## config.mk

```make
export PLATFORM = ihp-sg13g2
export DESIGN_NAME = data_mem_ctrl_flat
export DESIGN_NICKNAME = d
export VERILOG_FILES = /design/src/rtl/data_mem_pkg.sv /design/src/rtl/data_mem_ctrl_if.sv /design/src/rtl/data_mem_ctrl_copy_counter.sv /design/src/rtl/data_mem_ctrl.sv /design/src/flat_wrapper.sv
export SDC_FILE = /design/constraint.sdc
export NUM_CORES = 1
export LEC_CHECK = 0
export BUFFER_PORTS_ARGS = -buffer_cell sg13g2_buf_2
export CORE_MARGIN = 35
export CORE_UTILIZATION = 57
export DETAILED_ROUTE_END_ITERATION = 6
export GPL_ROUTABILITY_DRIVEN = 0
export PLACE_DENSITY = 0.89
export SLEW_MARGIN = 20
export SYNTH_ARGS = -nofsm -noshare
export SYNTH_HDL_FRONTEND = slang
export SYNTH_SLANG_ARGS = --single-unit
```

## constraint.sdc

```tcl
create_clock -name clk -period 2.45 [get_ports clk]
set_clock_uncertainty 0.1 [all_clocks]
set_input_delay 0.1225 -clock clk [delete_from_list [all_inputs] [get_ports clk]]
set_output_delay 0.1225 -clock clk [all_outputs]
set_load 0.01 [all_outputs]
```

## src/rtl/data_mem_pkg.sv

```systemverilog
// data_mem_pkg: shared op and controller state encodings for the data RAM path
package data_mem_pkg;
  typedef enum logic [1:0] {
    OP_LOAD    = 2'b00,
    OP_STORE   = 2'b01,
    OP_COPY    = 2'b10,
    OP_ILLEGAL = 2'b11
  } op_t;
  typedef enum logic [2:0] {IDLE, RD_ADDR, RD_CAP, WR, RESP} state_t;
endpackage

```

## src/rtl/data_mem_ctrl_if.sv

```systemverilog
// data_mem_ctrl_if: core-side command/response bus (cmd_* valid/ready in, rsp_* pulse and busy out)
interface data_mem_ctrl_if #(parameter int DWIDTH = 16, parameter int ADDR_WIDTH = 16, parameter int LEN_WIDTH = 8);
  logic                  cmd_valid;
  logic                  cmd_ready;
  logic [1:0]            cmd_op;
  logic [ADDR_WIDTH-1:0] cmd_addr;
  logic [ADDR_WIDTH-1:0] cmd_dst;
  logic [LEN_WIDTH-1:0]  cmd_len;
  logic [DWIDTH-1:0]     cmd_wdata;
  logic                  rsp_valid;
  logic [DWIDTH-1:0]     rsp_data;
  logic                  rsp_err;
  logic                  busy;
  modport master (output cmd_valid, cmd_op, cmd_addr, cmd_dst, cmd_len, cmd_wdata,
                  input  cmd_ready, rsp_valid, rsp_data, rsp_err, busy);
  modport slave  (input  cmd_valid, cmd_op, cmd_addr, cmd_dst, cmd_len, cmd_wdata,
                  output cmd_ready, rsp_valid, rsp_data, rsp_err, busy);
endinterface

```

## src/rtl/data_mem_ctrl_copy_counter.sv

```systemverilog
// copy_counter: holds copy len and src/dst bases; gives src+i, dst+i (wrapping) and a last-word flag
module copy_counter #(parameter int ADDR_WIDTH = 16, parameter int LEN_WIDTH = 8) (
  input  logic                  clk,
  input  logic                  rst,
  input  logic                  load,
  input  logic                  inc,
  input  logic [LEN_WIDTH-1:0]  len,
  input  logic [ADDR_WIDTH-1:0] src,
  input  logic [ADDR_WIDTH-1:0] dst,
  output logic [ADDR_WIDTH-1:0] src_addr,
  output logic [ADDR_WIDTH-1:0] dst_addr,
  output logic                  last
);
  logic [LEN_WIDTH-1:0]  i, len_q;
  logic [ADDR_WIDTH-1:0] src_q, dst_q;
  always_ff @(posedge clk) begin
    if (rst) begin
      i     <= '0;
      len_q <= '0;
      src_q <= '0;
      dst_q <= '0;
    end else if (load) begin
      i     <= '0;
      len_q <= len;
      src_q <= src;
      dst_q <= dst;
    end else if (inc) begin
      i <= i + 1'b1;
    end
  end
  assign src_addr = src_q + ADDR_WIDTH'(i);
  assign dst_addr = dst_q + ADDR_WIDTH'(i);
  assign last     = i + LEN_WIDTH'(1) == len_q;
endmodule

```

## src/rtl/data_mem_ctrl.sv

```systemverilog
// data_mem_ctrl: sequences data RAM pins for load/store/copy commands from bus, one-cycle response pulse per command
module data_mem_ctrl
  import data_mem_pkg::*;
#(
  parameter int DWIDTH     = 16,
  parameter int ADDR_WIDTH = 16,
  parameter int LEN_WIDTH  = 8
) (
  input  logic                  clk,
  input  logic                  rst,
  data_mem_ctrl_if.slave        bus,
  output logic [ADDR_WIDTH-1:0] ram_addr,
  output logic [DWIDTH-1:0]     ram_data,
  output logic                  ram_we,
  input  logic [DWIDTH-1:0]     ram_dout
);
  state_t                state, state_n;
  op_t                   op_q;
  logic                  accept, last;
  logic [ADDR_WIDTH-1:0] src_addr, dst_addr;
  logic [DWIDTH-1:0]     rsp_data_q;
  assign bus.cmd_ready = state == IDLE && !rst;
  assign accept        = bus.cmd_valid && bus.cmd_ready;
  assign bus.busy      = state != IDLE;
  assign bus.rsp_valid = state == RESP;
  assign bus.rsp_err   = state == RESP && op_q == OP_ILLEGAL;
  assign bus.rsp_data  = rsp_data_q;
  assign ram_we        = state == WR && !rst;
  copy_counter #(.ADDR_WIDTH(ADDR_WIDTH), .LEN_WIDTH(LEN_WIDTH)) u_cnt (
    .clk(clk), .rst(rst), .load(accept), .inc(state == WR && op_q == OP_COPY),
    .len(bus.cmd_len), .src(bus.cmd_addr), .dst(bus.cmd_dst),
    .src_addr(src_addr), .dst_addr(dst_addr), .last(last)
  );
  always_comb begin
    state_n = IDLE;
    case (state)
      IDLE:    state_n = !accept ? IDLE :
                         bus.cmd_op == OP_LOAD ? RD_ADDR :
                         bus.cmd_op == OP_STORE ? WR :
                         (bus.cmd_op == OP_COPY && |bus.cmd_len) ? RD_ADDR : RESP;
      RD_ADDR: state_n = RD_CAP;
      RD_CAP:  state_n = op_q == OP_LOAD ? RESP : WR;
      WR:      state_n = (op_q == OP_COPY && !last) ? RD_ADDR : RESP;
      default: state_n = IDLE;
    endcase
  end
  // ram_data doubles as the copy word buffer between RD_CAP and WR
  always_ff @(posedge clk) begin
    if (rst) begin
      state      <= IDLE;
      op_q       <= OP_LOAD;
      rsp_data_q <= '0;
      ram_addr   <= '0;
      ram_data   <= '0;
    end else begin
      state <= state_n;
      if (accept) begin
        op_q       <= op_t'(bus.cmd_op);
        rsp_data_q <= bus.cmd_op == OP_COPY ? DWIDTH'(bus.cmd_len) : '0;
        if (state_n != RESP) ram_addr <= bus.cmd_addr;
        if (bus.cmd_op == OP_STORE) ram_data <= bus.cmd_wdata;
      end
      if (state == RD_CAP && op_q == OP_LOAD) rsp_data_q <= ram_dout;
      if (state == RD_CAP && op_q != OP_LOAD) begin
        ram_addr <= dst_addr;
        ram_data <= ram_dout;
      end
      if (state == WR && state_n == RD_ADDR) ram_addr <= src_addr + 1'b1;
    end
  end
endmodule

```

## src/flat_wrapper.sv

```systemverilog
// flat-port wrapper written by rule: the top's interface ports become plain ports
module data_mem_ctrl_flat import data_mem_pkg::*;
#(
  parameter int DWIDTH     = 16,
  parameter int ADDR_WIDTH = 16,
  parameter int LEN_WIDTH  = 8
)
  (clk, rst, ram_addr, ram_data, ram_we, ram_dout, bus_cmd_valid, bus_cmd_op, bus_cmd_addr, bus_cmd_dst, bus_cmd_len, bus_cmd_wdata, bus_cmd_ready, bus_rsp_valid, bus_rsp_data, bus_rsp_err, bus_busy);
  data_mem_ctrl_if #(.DWIDTH(DWIDTH), .ADDR_WIDTH(ADDR_WIDTH), .LEN_WIDTH(LEN_WIDTH)) bus_i ();
  input  logic clk;
  input  logic rst;
  output logic [ADDR_WIDTH-1:0] ram_addr;
  output logic [DWIDTH-1:0] ram_data;
  output logic ram_we;
  input  logic [DWIDTH-1:0] ram_dout;
  input wire logic [$bits(bus_i.cmd_valid)-1:0] bus_cmd_valid;
  input wire logic [$bits(bus_i.cmd_op)-1:0] bus_cmd_op;
  input wire logic [$bits(bus_i.cmd_addr)-1:0] bus_cmd_addr;
  input wire logic [$bits(bus_i.cmd_dst)-1:0] bus_cmd_dst;
  input wire logic [$bits(bus_i.cmd_len)-1:0] bus_cmd_len;
  input wire logic [$bits(bus_i.cmd_wdata)-1:0] bus_cmd_wdata;
  output wire logic [$bits(bus_i.cmd_ready)-1:0] bus_cmd_ready;
  output wire logic [$bits(bus_i.rsp_valid)-1:0] bus_rsp_valid;
  output wire logic [$bits(bus_i.rsp_data)-1:0] bus_rsp_data;
  output wire logic [$bits(bus_i.rsp_err)-1:0] bus_rsp_err;
  output wire logic [$bits(bus_i.busy)-1:0] bus_busy;
  assign bus_i.cmd_valid = bus_cmd_valid;
  assign bus_i.cmd_op = bus_cmd_op;
  assign bus_i.cmd_addr = bus_cmd_addr;
  assign bus_i.cmd_dst = bus_cmd_dst;
  assign bus_i.cmd_len = bus_cmd_len;
  assign bus_i.cmd_wdata = bus_cmd_wdata;
  assign bus_cmd_ready = bus_i.cmd_ready;
  assign bus_rsp_valid = bus_i.rsp_valid;
  assign bus_rsp_data = bus_i.rsp_data;
  assign bus_rsp_err = bus_i.rsp_err;
  assign bus_busy = bus_i.busy;
  data_mem_ctrl #(.DWIDTH(DWIDTH), .ADDR_WIDTH(ADDR_WIDTH), .LEN_WIDTH(LEN_WIDTH)) u_core (.clk(clk), .rst(rst), .bus(bus_i), .ram_addr(ram_addr), .ram_data(ram_data), .ram_we(ram_we), .ram_dout(ram_dout));
endmodule
```

# After elaboration in Yosys (flattened, before gate mapping)
# Cells that the tools add are included.
# totals
elab_cells,67
reg_bits,101
# classes
addsub,4
eq_ne,11
n_mux,17
reduce_logical,26
# ops
operator,count
$mux W16,9
$add A16 B8 Y16,2
$mux W3,6
$add A16 B1 Y16 const B,1
$pmux W3 S4,1
$logic_and A1 B1 Y1,10
$reduce_bool A3 Y1,3
$add A8 B1 Y8 const B,1
$eq A8 B8 Y1,1
$mux W8,1
$reduce_bool A2 Y1,4
$reduce_or A8 Y1,1
$eq A2 B2 Y1 const B,3
$eq A3 B1 Y1 const B,2
$eq A3 B2 Y1 const B,2
$logic_not A2 Y1,2
$reduce_and A2 Y1,2
$eq A3 B3 Y1 const B,1
$logic_not A3 Y1,1
$ne A3 B3 Y1 const B,1
$eq A2 B1 Y1 const B,1
$logic_not A1 Y1,2
$reduce_or A2 Y1,1

# Depth between registers and ports, before layout
# Gate-level depths: netlist of the first run.
# depth
ltp_word,12
mapped_depth,14
mapped_depth_nobuf,8

# Modules after synthesis
# From an unflattened synthesis of the first run, not the netlist that was laid out.
# unflattened
cells_unflattened,778
area_unflattened_um2,11836.5
# modules_own_cells
module,seq_area_each_um2,instances,cells_each,area_per_inst_um2
data_mem_ctrl,2596.4,1,371,6001.4
copy_counter,2351.5,1,407,5835.0

# Worst setup path after synthesis of the first run
# Ideal clock, no wire load.
# synth_path
path_type,flip-flop to flip-flop
from,register u_core.u_cnt.i[1]
to,register u_core.ram_addr[13]
path_buffers,6
setup_time_ps,119
path_slack_ps,640
stages_incl_launch_ff,15
arrival_time_ps,1591
required_time_ps,2231
synth_period_minus_slack_ps,1810
path_cell_list,dfrbpq_1 buf_16 and3_1 buf_4 and3_1 buf_4 xnor2_1 or4_1 buf_4 and2_1 buf_8 nor3_2 buf_8 a21oi_2 a21o_1
# synth_via
elab_chain_cells,10
elab_cells_between_ends,17
classes_between,add/sub: 4; eq/ne: 3; mux: 4; reduce/logical: 6
# synth_rtl
element,line_no,rtl
start: declaration,data_mem_ctrl_copy_counter.sv:14,"logic [LEN_WIDTH-1:0] i, len_q;"
start signal: assignment,data_mem_ctrl_copy_counter.sv:28,i <= i + 1'b1;
$add A8 B1 Y8,data_mem_ctrl_copy_counter.sv:33,assign last = i + LEN_WIDTH'(1) == len_q;
$eq A8 B8 Y1,data_mem_ctrl_copy_counter.sv:33,
$logic_not A1 Y1,data_mem_ctrl.sv:43,WR: state_n = (op_q == OP_COPY && !last) ? RD_ADDR : RESP;
$logic_and A1 B1 Y1,data_mem_ctrl.sv:43,
$mux W3,data_mem_ctrl.sv:43,
$pmux W3 S4,data_mem_ctrl.sv:36,case (state)
$eq A3 B1 Y1,data_mem_ctrl.sv:68,if (state == WR && state_n == RD_ADDR) ram_addr <= src_addr + 1'b1;
$logic_and A1 B1 Y1,data_mem_ctrl.sv:68,
$reduce_bool A3 Y1 (no source line),n/a,
$reduce_and A2 Y1 (no source line),n/a,
end signal: assignment,data_mem_ctrl.sv:60,if (state_n != RESP) ram_addr <= bus.cmd_addr;
end signal: assignment,data_mem_ctrl.sv:65,ram_addr <= dst_addr;
end signal: assignment,data_mem_ctrl.sv:68,
end: declaration,data_mem_ctrl.sv:12,"output logic [ADDR_WIDTH-1:0] ram_addr,"
# Several ways; a longest one is shown, not always the timed one.
# A chain may end at the register's enable or synchronous reset.

# Worst setup path after layout of the first run
# layout_path
from,register u_core.u_cnt.i[1]
to,register u_core.ram_addr[0]
# layout_via
elab_chain_cells,10
elab_cells_between_ends,13
classes_between,add/sub: 1; eq/ne: 3; mux: 3; reduce/logical: 6
# layout_rtl
element,line_no
$add A8 B1 Y8 *,data_mem_ctrl_copy_counter.sv:33
$eq A8 B8 Y1 *,data_mem_ctrl_copy_counter.sv:33
$logic_not A1 Y1 *,data_mem_ctrl.sv:43
$logic_and A1 B1 Y1 *,data_mem_ctrl.sv:43
$mux W3 *,data_mem_ctrl.sv:43
$pmux W3 S4 *,data_mem_ctrl.sv:36
$eq A3 B1 Y1,data_mem_ctrl.sv:68
$logic_and A1 B1 Y1,data_mem_ctrl.sv:68
$reduce_bool A3 Y1 (no source line),n/a
$reduce_and A2 Y1 (no source line),n/a
# Mark *: on every way between the ends. The rest lies on a longest branch, timed or not.

==> results of run 1 <==
==> cells in the final DEF (no fill, tap or decap), drive strengths merged, types with 24 or more instances in the layout <==
| cell | netlist | final |
|---|---|---|
| tiehi | 1 | 101 |
| inv | 32 | 43 |
| nor3 | 32 | 32 |
| a22oi | 29 | 29 |
| o21ai | 74 | 74 |
| xnor2 | 33 | 33 |
| dfrbpq | 101 | 101 |
| a21o | 24 | 24 |
| dlygate4sd3 | 0 | 60 |
| a21oi | 30 | 30 |
| nand3 | 35 | 35 |
| buf | 62 | 210 |
| nor2 | 61 | 61 |
| nand2 | 122 | 122 |
==> power by group through the flow <==
stage	combinational [uW]	sequential, uW	clock [uW]
6_report	473	2430	1510
5_1_grt	512	2440	1580
3_5_place_dp	383	2450	0
4_1_cts	448	2430	1510
3_3_place_gp	374	2450	0
2_1_floorplan	240	2440	0
==> state kept, by name, summed over array words and instances, names as in the netlist <==
register and cells:
u_core.u_cnt.len_q 8, u_core.u_cnt.dst_q 16, u_core.state 3, u_core.op_q 2
u_core.bus.rsp_data 16, u_core.u_cnt.i 8, u_core.ram_addr 16, u_core.ram_data 16
u_core.u_cnt.src_q 16
==> layout make-up <==
class	count	area (sq um)
Tie cell	101	733
Fill cell	745	4510
Inverter	32	174
Multi-Input combinational cell	539	5280
Clock buffer	17	749
Timing Repair Buffer	253	2610
Clock inverter	11	59.9
Sequential cell	101	4950
==> Yosys cell counts, drive strengths merged (7+ instances only) <==
cell type / count
and2: 9
o21ai: 74
a21o: 24
inv: 32
xnor2: 33
a221oi: 20
nand3: 35
nor2: 61
nor3: 32
or2: 7
dfrbpq: 101
nor4: 11
xor2: 17
nand2: 122
buf: 62
nand2b: 7
a21oi: 30
a22oi: 29
==> per-layer routing <==
| layer | GRT usage [%] | share of wire, % |
|---|---|---|
| Metal2 | 26.0 | 52 |
| Metal5 | 0 | 0.038 |
| Metal4 | 0.766 | 11 |
| Metal3 | 12.1 | 37 |
==> critical path, stage by stage, from the launching register on <==
cell and delay, ns:
dfrbpq_1 0.28, and3_1 0.25, and3_1 0.20, xnor2_1 0.09, or4_1 0.30, and2_1 0.22, buf_1 0.17, nor2_2 0.18
o21ai_1 0.08, a221oi_1 0.17
==> logic make-up (layout without fill, tap and decap cells) <==
kind of cell / count (synthesis) / count (layout) / share of synthesized area, %
muxes: 5 / 5 / 0.809
AOI/OAI and AO/OA: 177 / 177 / 16.6
buffers and inverters: 95 / 313 / 8.70
other: 1 / 101 / 0.0647
and+or+nand+nor: 307 / 307 / 23.2
DFF: 101 / 101 / 44.1
xor gates and xnor gates: 50 / 50 / 6.47
==> metrics by stage <==
stage / cell area, sq um / cells / power (uW)
final: 14600 / 1054 / 4420
after global routing: 14600 / 1054 / 4530
after CTS: 14600 / 1054 / 4390
after detailed placement: 12800 / 966 / 2830
after global placement: 12800 / 966 / 2820
after floorplan: 11900 / 836 / 2680
==> final timing paths <==
path                                            to  slack [ns]          startpoint
worst max-delay path            u_core.ram_addr[0]        0.26   u_core.u_cnt.i[1]
worst min-delay path            u_core.ram_data[2]        0.01    bus_cmd_wdata[2]
worst max register to register  u_core.ram_addr[0]        0.26   u_core.u_cnt.i[1]
worst min register to register  u_core.ram_addr[4]        0.21  u_core.ram_addr[4]
==> what timing repair did <==
action | in CTS | in global routing
gates resized for setup | 0 | 0
endpoints found under the hold margin | 66 | 0
hold buffers | 60 | 0
==> results.txt, run 1 <==
In this run, the number of DRC markers left after iteration 0 of detailed routing was 626. The initial core utilization is 58.8%. At the end of the flow, the number of nets in the layout was 1,122. The wire length of the first global-routing pass came out at 47.0 mm. The number of placement rows came out at 36. The net switching power figure came out at 844 uW.

The hold violation total from the final report came to 0. The remaining antenna violation count came out at 0. The peak supply drop is 0.00560 V. The overall overflow remaining after global route is 0.

Global routing used 9.32% of the available tracks. The share of total power consumed by net switching came out at 19.1%. The boundary pin count came out at 130.

For this run, the number of Yosys warnings is 1. The number of remaining DRC errors came out at 0. The average detailed-routed wire length per instance is 30.3 um. From synthesis to final layout, the design area changed by 29.8%.

TritonCTS built the clock tree. The cell sitting at the root of the clock tree is a buf_8. STA puts the critical path data arrival time at 2.23 ns. The worst min-delay path class is in2reg. The post-synthesis cell count came out at 736. In this run, CTS created clock tree buffers numbering 17. The clock network latency to the later pin of the worst-skew pair is 0.30 ns. The number of vias per cell came out at 6.40. The pin count of the biggest net entering global routing is 17. The most used flip-flop cell after synthesis is dfrbpq_1.

The final worst-path setup slack came out at 0.262 ns. The worst endpoint required time came out at 2.49 ns. The clock-pin slew of the registers on the worst-case setup and hold paths is 0.03 ns. The H-tree generated during clock tree synthesis spans 4 levels.

Along the worst hold path, the cell count comes to 5. The share of the cycle needed by the critical path after routing came out at 89.3%. The number of setup buffers added after CTS came out at 0. The category of the worst setup path capture point is a register.

The via count of the first global-routing pass came out at 6,270. The setup violation total in the final timing report is 0. The power share of the clock group came out at 34.2%. The internal power summed over all cells is 3570 uW. The aggregate routed wire length is 32.0 mm. The relative contribution of combinational cells to total power is 10.7%. Based on the critical path, the design can be clocked at up to 0.457 GHz. Summed over all nets, wire length on Metal4 after detailed routing comes to 3.45 mm. The first-pass iteration count of the detailed router is 5. The core region is 19,100 sq um. The final max-slew violation count came out at 0. The type of element launching the critical path is a register. The share of the core filled with cells is 76.4%. Measured along the x axis, the die boundary spans 210 um. Summing every instance area after synthesis gives 11,200 sq um. The pre-CTS worst setup slack is 0.411 ns. Sorting the synthesized cells by area gives the leading types as dfrbpq_1 44%, nand2_1 7.8%, o21ai_1 6.0%. The floorplan step set the die height to 210 um.

At the pin with the least slew margin, the transition time is 0.479 ns. The flow ran to the end, but the final reports show violations. The floorplan step defined a die boundary enclosing 44,200 sq um. The number of clock sinks is 101.

The worst hold slack after final layout came out at 0.0110 ns. The number of vias after detailed routing came out at 6,750. The leakage power of the design came out at 0.400 uW. Setup repair after global routing left no endpoint under its margin. After layout, the minimum clock period comes to 2.19 ns. The critical path is of the reg2reg type. The number of input and output port buffers inserted is 129. The peak fanout along the critical path came out at 8.

Max-cap violations in this run came to 0. Power spread over the standard cell area amounts to 303 nW/um^2. The number of antenna diodes in the final layout is 0.

In the final routing, the length of wire on Metal2 measures 16.7 mm. The number of cells on the worst reg-to-reg path is 9. The checks that failed: max-fanout violations. The routed length on Metal3 is 11.7 mm.

The headroom to the max-slew limit is 80.9%. The number of library cell types mapped by synthesis is 38. The fraction of layout cells with a size suffix above 1 is 15.2%. The max-fanout violation count was 1.

Of all cell types, the one taking the most synthesized area is dfrbpq_1. Sequential cells burn 55.1% of the power. The setup total negative slack came out at 0 ns. Across the placement rows, the number of tap cells is 0. The deepest clock path buffer count is 2. The synthesized design contains 101 register bits.

The number of antenna violations at the first check in global routing came out at 0. The post-detailed-placement half-perimeter wirelength is 22.3 mm. The average footprint of a synthesized cell is 15.2 sq um. The top cell type by area accounts for 44.1% of the synthesized area. The sequential-to-total area share from yosys stat is 44.1%.
Power figures use the tool's default switching activity.
==> run 2, diff against run 1 <==
--- a/config.mk
+++ b/config.mk
@@ -10,6 +10,7 @@
 export CORE_UTILIZATION = 57
 export DETAILED_ROUTE_END_ITERATION = 6
 export GPL_ROUTABILITY_DRIVEN = 0
+export GPL_TIMING_DRIVEN = 0
 export PLACE_DENSITY = 0.89
 export SLEW_MARGIN = 20
 export SYNTH_ARGS = -nofsm -noshare
==> run 2 against run 1 <==
The run still ends with max-fanout violations unresolved. Via count increased by 8.7%. Routed wire length is 16% higher. Sequential power is essentially flat. Critical path type unchanged. Largest cell class unchanged. Largest power group unchanged.
==> results.txt, run 2 (synthesized netlist as in run 1, its figures left out) <==
The share of the cycle needed by the critical path after routing came out at 94.5% (was 89.3%). The peak supply drop came out at 0.00520 V (was 0.00560 V). RSZ-0062 raised after global routing: false (unchanged). Outcome: finished, violations left (unchanged). The count of inserted tapcells is 0 (unchanged). The max-cap check violation count came to 0 (unchanged). The aggregate routed wire length is 37.1 mm (was 32.0 mm). The overall overflow remaining after global route came to 0 (unchanged). The power density relative to cell area is 294 nW/um^2 (was 303 nW/um^2).

The setup violation total in the final timing report came to 0 (unchanged). The setup total negative slack was 0 ns (unchanged). The area of the die came to 44,200 sq um (unchanged). The worst min-delay path class is in2reg (unchanged). The remaining antenna violation count is 0 (unchanged).

The peak fanout along the critical path is 8 (unchanged). The average detailed-routed wire length per instance came out at 33.7 um (was 30.3 um). The number of placement rows came to 36 (unchanged). The launching instance or port of the critical path was u_core.u_cnt.i[1] (unchanged).

The via count of the first global-routing pass is 6,889 (was 6,270). The number of input and output port buffers inserted came out at 129 (unchanged). The leakage power of the design came out at 0.375 uW (was 0.400 uW).

Commonest cells after routing, fill and taps aside: 143 x buf_2, 121 x nand2_1, 101 x dfrbpq_1, 101 x tiehi, 75 x buf_1 (was 129 x buf_2, 121 x nand2_1, 101 x dfrbpq_1, 101 x tiehi, 74 x o21ai_1). Violated checks: max-fanout violations (unchanged). The number of vias after detailed routing is 7,338 (was 6,750). The worst path arrival time is 2.40 ns (was 2.23 ns). The number of cells on the worst reg-to-reg path came to 16 (was 9). The most common cell after layout, fill and taps aside is buf_2 (unchanged).

The startpoint of the most critical register-to-register path is u_core.u_cnt.i[1] (unchanged). The number of clock sinks came out at 101 (unchanged). The number of levels in the clock H-tree was 4 (unchanged).

The number of design-rule violations left by the first detailed-router iteration is 847 (was 626). The hold violation total from the final report is 0 (unchanged). The number of remaining DRC errors came to 0 (unchanged).

The type of element launching the critical path is a register (unchanged). The first-pass iteration count of the detailed router came to 5 (unchanged). The post-route minimum period came out at 2.32 ns (was 2.19 ns). The placeable core region is 19,100 sq um (unchanged).

The internal reg-to-reg setup slack is 0.13 ns (was 0.26 ns). The boundary pin count is 130 (unchanged). The end point of the critical path is u_core.ram_addr[13] (was u_core.ram_addr[0]).

The clock tree root buffer cell is buf_8 (unchanged). The Metal2 routed wirelength after detailed routing came out at 16.8 mm (was 16.7 mm). The share of the core filled with cells is 80.0% (was 76.4%). The wire length of the first global-routing pass is 53.7 mm (was 47.0 mm). The category of the worst setup path capture point is a register (unchanged). The worst endpoint required time came out at 2.53 ns (was 2.49 ns).

The initial core utilization came out at 58.8% (unchanged). The endpoint of the worst-slack reg-to-reg timing path is u_core.ram_addr[13] (was u_core.ram_addr[0]). The fraction of layout cells with a size suffix above 1 is 17.6% (was 15.2%).

The clock network latency to the later pin of the worst-skew pair is 0.30 ns (about the same). The number of antenna violations at the first check in global routing came to 0 (unchanged). The routed length on Metal3 is 14.1 mm (was 11.7 mm). The final max-slew violation count was 0 (unchanged).

The pin count of the biggest net entering global routing is 17 (unchanged). The clock-pin slew of the registers on the worst-case setup and hold paths was 0.03 ns (about the same). The amount of wire on Metal4 after detailed routing is 6.11 mm (was 3.45 mm). The pin slew with the least headroom to its limit came out at 0.358 ns (was 0.479 ns). The headroom to the max-slew limit is 85.7% (was 80.9%). The post-detailed-placement half-perimeter wirelength came to 25.1 mm (was 22.3 mm). The upper clock frequency limit is 0.432 GHz (was 0.457 GHz). The max-fanout violation count came out at 1 (unchanged). The number of vias per cell came to 6.66 (was 6.40).

The die width is 210 um (unchanged). The critical path class is reg2reg (unchanged). The die extent in y is 210 um (unchanged).

The number of buffers inserted during clock tree synthesis is 17 (unchanged). The deepest clock path buffer count is 2 (unchanged). The count of antenna diodes in the layout came out at 0 (unchanged). The clock tree from TritonCTS is done (unchanged).

The net total in the final layout came out at 1,169 (was 1,122). The overall track demand over capacity in global routing was 10.8% (was 9.32%). The growth of design area from synthesis to finish came to 36.1% (was 29.8%).
## run 2: cell type report
cell class / count / area, sq um
multi-input cells: 539 / 5280
flip-flops and latches: 101 / 4950
fillers: 692 / 3810
repair buffers: 237 / 2510
plain buffers: 63 / 802
clock buffers: 17 / 749
tie cells: 101 / 733
inverters: 32 / 174
clock inverters: 11 / 59.9
## run 2: timing repair
| action | in CTS | in global routing |
|---|---|---|
| pin swaps | 0 | 1 |
| setup endpoints to repair | 2 | 12 |
| hold buffers | 61 | 0 |
| endpoints found under the hold margin | 65 | 0 |
| gates resized for setup | 1 | 3 |
| setup buffers | 0 | 1 |
## run 2: critical path: stages, from the launching register on
cell and delay, ns:
dfrbpq_1 0.21, buf_16 0.10, and3_1 0.11, buf_4 0.11, and3_1 0.13, buf_4 0.10
xnor2_1 0.08, or4_1 0.22, buf_4 0.10, and2_1 0.10, buf_8 0.08, buf_2 0.13
nor3_2 0.15, buf_8 0.12, buf_2 0.16, a21oi_2 0.09, a21o_1 0.12
## run 2: worst min-delay path by stage
stage | from | cells past startpoint | endpoint
2_1_floorplan | bus_cmd_op[0] | 2 | u_core.op_q[0]
3_5_place_dp | bus_cmd_dst[2] | 3 | u_core.u_cnt.dst_q[2]
3_3_place_gp | bus_cmd_dst[11] | 3 | u_core.u_cnt.dst_q[11]
5_1_grt | bus_cmd_wdata[9] | 5 | u_core.ram_data[9]
4_1_cts | bus_cmd_wdata[9] | 5 | u_core.ram_data[9]
6_report | bus_cmd_wdata[9] | 5 | u_core.ram_data[9]
## run 2: per-layer routing
metal | part of all wire, % | track usage [%]
Metal5 | 0.24 | 0
Metal2 | 45 | 27.0
Metal3 | 38 | 14.6
Metal4 | 16 | 3.00
## run 2: per-stage QoR
step | setup WS (ns) | cells | hold slack, ns | instance area, sq um | power [uW]
floorplan | 0.640 | 836 | 0.118 | 11900 | 2680
global placement | 0.447 | 965 | 0.184 | 13100 | 2840
detailed placement | 0.0136 | 1011 | 0.186 | 13400 | 2870
CTS | 0.0795 | 1100 | 0.00403 | 15300 | 4440
global route | 0.0346 | 1101 | 0.0218 | 15300 | 4590
finish | 0.135 | 1101 | 0.0344 | 15300 | 4490
## run 2: power breakdown
part	switching [uW]	internal, uW
Combinational	298	234
Clock	542	991
Sequential	55.1	2370
Total	896	3590
==> run 3, diff against run 2 <==
--- a/config.mk
+++ b/config.mk
@@ -7,11 +7,11 @@
 export LEC_CHECK = 0
 export BUFFER_PORTS_ARGS = -buffer_cell sg13g2_buf_2
 export CORE_MARGIN = 35
-export CORE_UTILIZATION = 57
+export CORE_UTILIZATION = 25
 export DETAILED_ROUTE_END_ITERATION = 6
 export GPL_ROUTABILITY_DRIVEN = 0
 export GPL_TIMING_DRIVEN = 0
-export PLACE_DENSITY = 0.89
+export PLACE_DENSITY = 0.48
 export SLEW_MARGIN = 20
 export SYNTH_ARGS = -nofsm -noshare
 export SYNTH_HDL_FRONTEND = slang
==> run 3 against run 2 <==
The run still ends with max-fanout violations unresolved. First-iteration DRC count fell by 67%. Sequential share of layout area shrank 0.44 points. Critical path depth fell by 1. Global-route usage decreased by 4.9 points. Final cell count is 1.1% higher. Design area is 1.4% higher. Critical endpoint is now u_core.ram_addr[12].
==> results.txt, run 3 (synthesized netlist as in run 1, its figures left out) <==
Outcome: finished, violations left (unchanged). Violated checks: max-fanout violations (unchanged). The via count of the first global-routing pass came to 6,580 (was 6,889). The routed length on Metal3 was 16.2 mm (was 14.1 mm).

The headroom to the max-slew limit was 85.3% (was 85.7%). The number of antenna violations at the first check in global routing came to 0 (unchanged). The most frequent cell on the critical path is buf_4 (unchanged).

The internal power summed over all cells came out at 3610 uW (was 3590 uW). The amount of wire on Metal4 after detailed routing came out at 1.11 mm (was 6.11 mm). The power share of the clock group was 34.1% (about the same). The max-cap check violation count came out at 0 (unchanged).

The clock-pin slew of the registers on the worst-case setup and hold paths is 0.03 ns (about the same). The internal reg-to-reg setup slack came to 0.19 ns (was 0.13 ns). The most congested layer reported by global routing is Metal2 (unchanged). The register share of total power is 54.2% (was 54.0%). The placeable core region is 44,000 sq um (was 19,100 sq um). The deepest clock path buffer count came out at 2 (unchanged). The Metal3 demand-to-capacity share in global routing is 9.75% (was 14.6%). The upper clock frequency limit is 0.442 GHz (was 0.432 GHz). The die width came out at 282 um (was 210 um). The remaining antenna violation count came out at 0 (unchanged).

The number of buffers inserted during clock tree synthesis was 17 (unchanged). The number of vias after detailed routing is 6,217 (was 7,338). The net total in the final layout came out at 1,181 (was 1,169).

The overall overflow remaining after global route is 0 (unchanged). The wire length of the first global-routing pass is 51.5 mm (was 53.7 mm). The area of the die is 79,400 sq um (was 44,200 sq um). The count of inserted tapcells is 0 (unchanged). The final-layout fill cell count was 2,957 (was 692).

RSZ-0062 raised after global routing: false (unchanged). The average detailed-routed wire length per instance is 32.1 um (was 33.7 um). The clock tree from TritonCTS is done (unchanged). The peak supply drop came out at 0.00555 V (was 0.00520 V).

The type of element launching the critical path was a register (unchanged). The final max-slew violation count is 0 (unchanged). The max-fanout violation count came out at 1 (unchanged). The critical path class is reg2reg (unchanged). Commonest cells after routing, fill and taps aside: 141 x buf_2, 121 x nand2_1, 101 x dfrbpq_1, 101 x tiehi, 75 x buf_1 (was 143 x buf_2, 121 x nand2_1, 101 x dfrbpq_1, 101 x tiehi, 75 x buf_1). The critical path buffer and inverter count came out at 8 (unchanged).

The setup violation total in the final timing report came out at 0 (unchanged). The pin count of the biggest net entering global routing was 17 (unchanged). The peak fanout along the critical path was 8 (unchanged).

The number of placement rows is 55 (was 36). The pin slew with the least headroom to its limit is 0.368 ns (was 0.358 ns). The cell with the largest stage delay on the worst path is dfrbpq_1 (was or4_1). The net switching power figure is 858 uW (was 896 uW).

The number of clock sinks is 101 (unchanged). The post-detailed-placement half-perimeter wirelength was 29.7 mm (was 25.1 mm). The count of antenna diodes in the layout was 0 (unchanged). The worst min-delay path class was in2reg (unchanged). The total cell area at the placement stage is 13,400 sq um (unchanged). The number of vias per cell came to 5.59 (was 6.66). The critical path's top delay family is buffers and inverters (unchanged). The Metal2 routed wirelength after detailed routing is 18.4 mm (was 16.8 mm). The power density relative to cell area was 289 nW/um^2 (was 294 nW/um^2). The aggregate routed wire length came out at 35.7 mm (was 37.1 mm). The overall track demand over capacity in global routing was 5.88% (was 10.8%). The clock network latency to the later pin of the worst-skew pair came to 0.30 ns (about the same). The most common cell after layout, fill and taps aside is buf_2 (unchanged). The share of the core filled with cells was 35.2% (was 80.0%).

CP Cell Sequence: buf_16 > and3_1 > buf_4 > and3_1 > buf_4 > xnor2_1 > or4_1 > buf_4 > and2_1 > buf_8 > buf_2 > buf_4 > buf_2 > a221oi_1 > a21o_1 (was buf_16 > and3_1 > buf_4 > and3_1 > buf_4 > xnor2_1 > or4_1 > buf_4 > and2_1 > buf_8 > buf_2 > nor3_2 > buf_8 > buf_2 > a21oi_2 > a21o_1). The clock tree root buffer cell is buf_8 (unchanged). The worst stage delay on the critical path is 0.21 ns (was 0.22 ns). The number of levels in the clock H-tree is 4 (unchanged). The fraction of layout cells with a size suffix above 1 came out at 17.3% (was 17.6%). The number of input and output port buffers inserted came out at 129 (unchanged). The worst endpoint required time came out at 2.53 ns (about the same). The first-pass iteration count of the detailed router is 4 (was 5). The share of the cycle needed by the critical path after routing is 92.2% (was 94.5%). The growth of design area from synthesis to finish came out at 38.0% (was 36.1%). The category of the worst setup path capture point is a register (unchanged). The global-route Metal2 utilization is 14.2% (was 27.0%). The hold violation total from the final report was 0 (unchanged). The boundary pin count is 130 (unchanged). The routing usage on Metal4 came to 0.00530% (was 3.00%). The die extent in y is 282 um (was 210 um). The leakage power of the design is 1.86 uW (was 0.375 uW). The post-route cell area is 15,500 sq um (was 15,300 sq um). The number of design-rule violations left by the first detailed-router iteration was 283 (was 847).

The worst path arrival time is 2.34 ns (was 2.40 ns). The relative contribution of combinational cells to total power came out at 11.7% (was 11.9%). The initial core utilization came to 25.5% (was 58.8%). The number of remaining DRC errors is 0 (unchanged).

The post-route minimum period was 2.26 ns (was 2.32 ns). The share of total power consumed by net switching is 19.2% (was 19.9%).
## run 3: changes by cell type in the layout (fill, tap and decap cells not counted), sizes merged
cell	before	now
buf	255	254
dlygate4sd3	61	74
## run 3: path summary, 6_finish.rpt
check,from,end,cells after the start
max reg2reg,u_core.u_cnt.i[1],u_core.ram_addr[12],15
min reg2reg,u_core.u_cnt.len_q[2],u_core.u_cnt.len_q[2],2
min,ram_dout[5],u_core.ram_data[5],5
max,u_core.u_cnt.i[1],u_core.ram_addr[12],15
## run 3: stage by stage
step | setup slack (ns) | cells | power [uW] | TNS (ns) | hold WS, ns
after floorplan | 0.640 | 836 | 2680 | 0 | 0.118
after detailed placement | -0.0432 | 1011 | 2890 | -0.0526 | 0.191
final | 0.190 | 1113 | 4470 | 0 | 0.0291
after global routing | 0.0341 | 1113 | 4640 | 0 | 0.0346
after global placement | 0.406 | 965 | 2870 | 0 | 0.187
after CTS | 0.0831 | 1113 | 4510 | 0 | 0.00771
## run 3: routing by layer
layer | part of all wire (%) | vias to the layer above
Metal5 | 0 | -
Metal3 | 45 | 98
Metal2 | 52 | 2869
Metal4 | 3.1 | 0
Metal1 | - | 3250
## run 3: layout make-up
| type | count | area [sq um] | area share (%) |
|---|---|---|---|
| clock buffer | 17 | 749 | 4.84 |
| clock inverter | 11 | 59.9 | 0.387 |
| multi-input combinational | 539 | 5280 | 34.1 |
| buffer | 63 | 802 | 5.18 |
| timing repair buffer | 249 | 2720 | 17.6 |
| sequential | 101 | 4950 | 32.0 |
| tie | 101 | 733 | 4.74 |
| inverter | 32 | 174 | 1.13 |
## run 3: power by group through the flow
stage | Sequential (uW) | Clock (uW) | Combinational (uW)
after detailed placement | 2440 | 0 | 452
after global routing | 2430 | 1630 | 585
after CTS | 2420 | 1560 | 532
after floorplan | 2440 | 0 | 240
after global placement | 2440 | 0 | 430
final | 2420 | 1530 | 523
## run 3: repair_timing
action | CTS | global route
resized for setup | 2 | 2
hold buffers | 74 | 0
pin swaps | 0 | 1
endpoints found under the hold margin | 79 | 0
setup endpoints to repair | 8 | 2
gates cloned | 0 | 0
setup buffers | 0 | 0
## run 3: tightest hold or removal path, cell delays in order
cell and delay (ns):
buf_2 0.07, nand2_1 0.05, nand3_1 0.08, o21ai_1 0.05, nor2_1 0.03
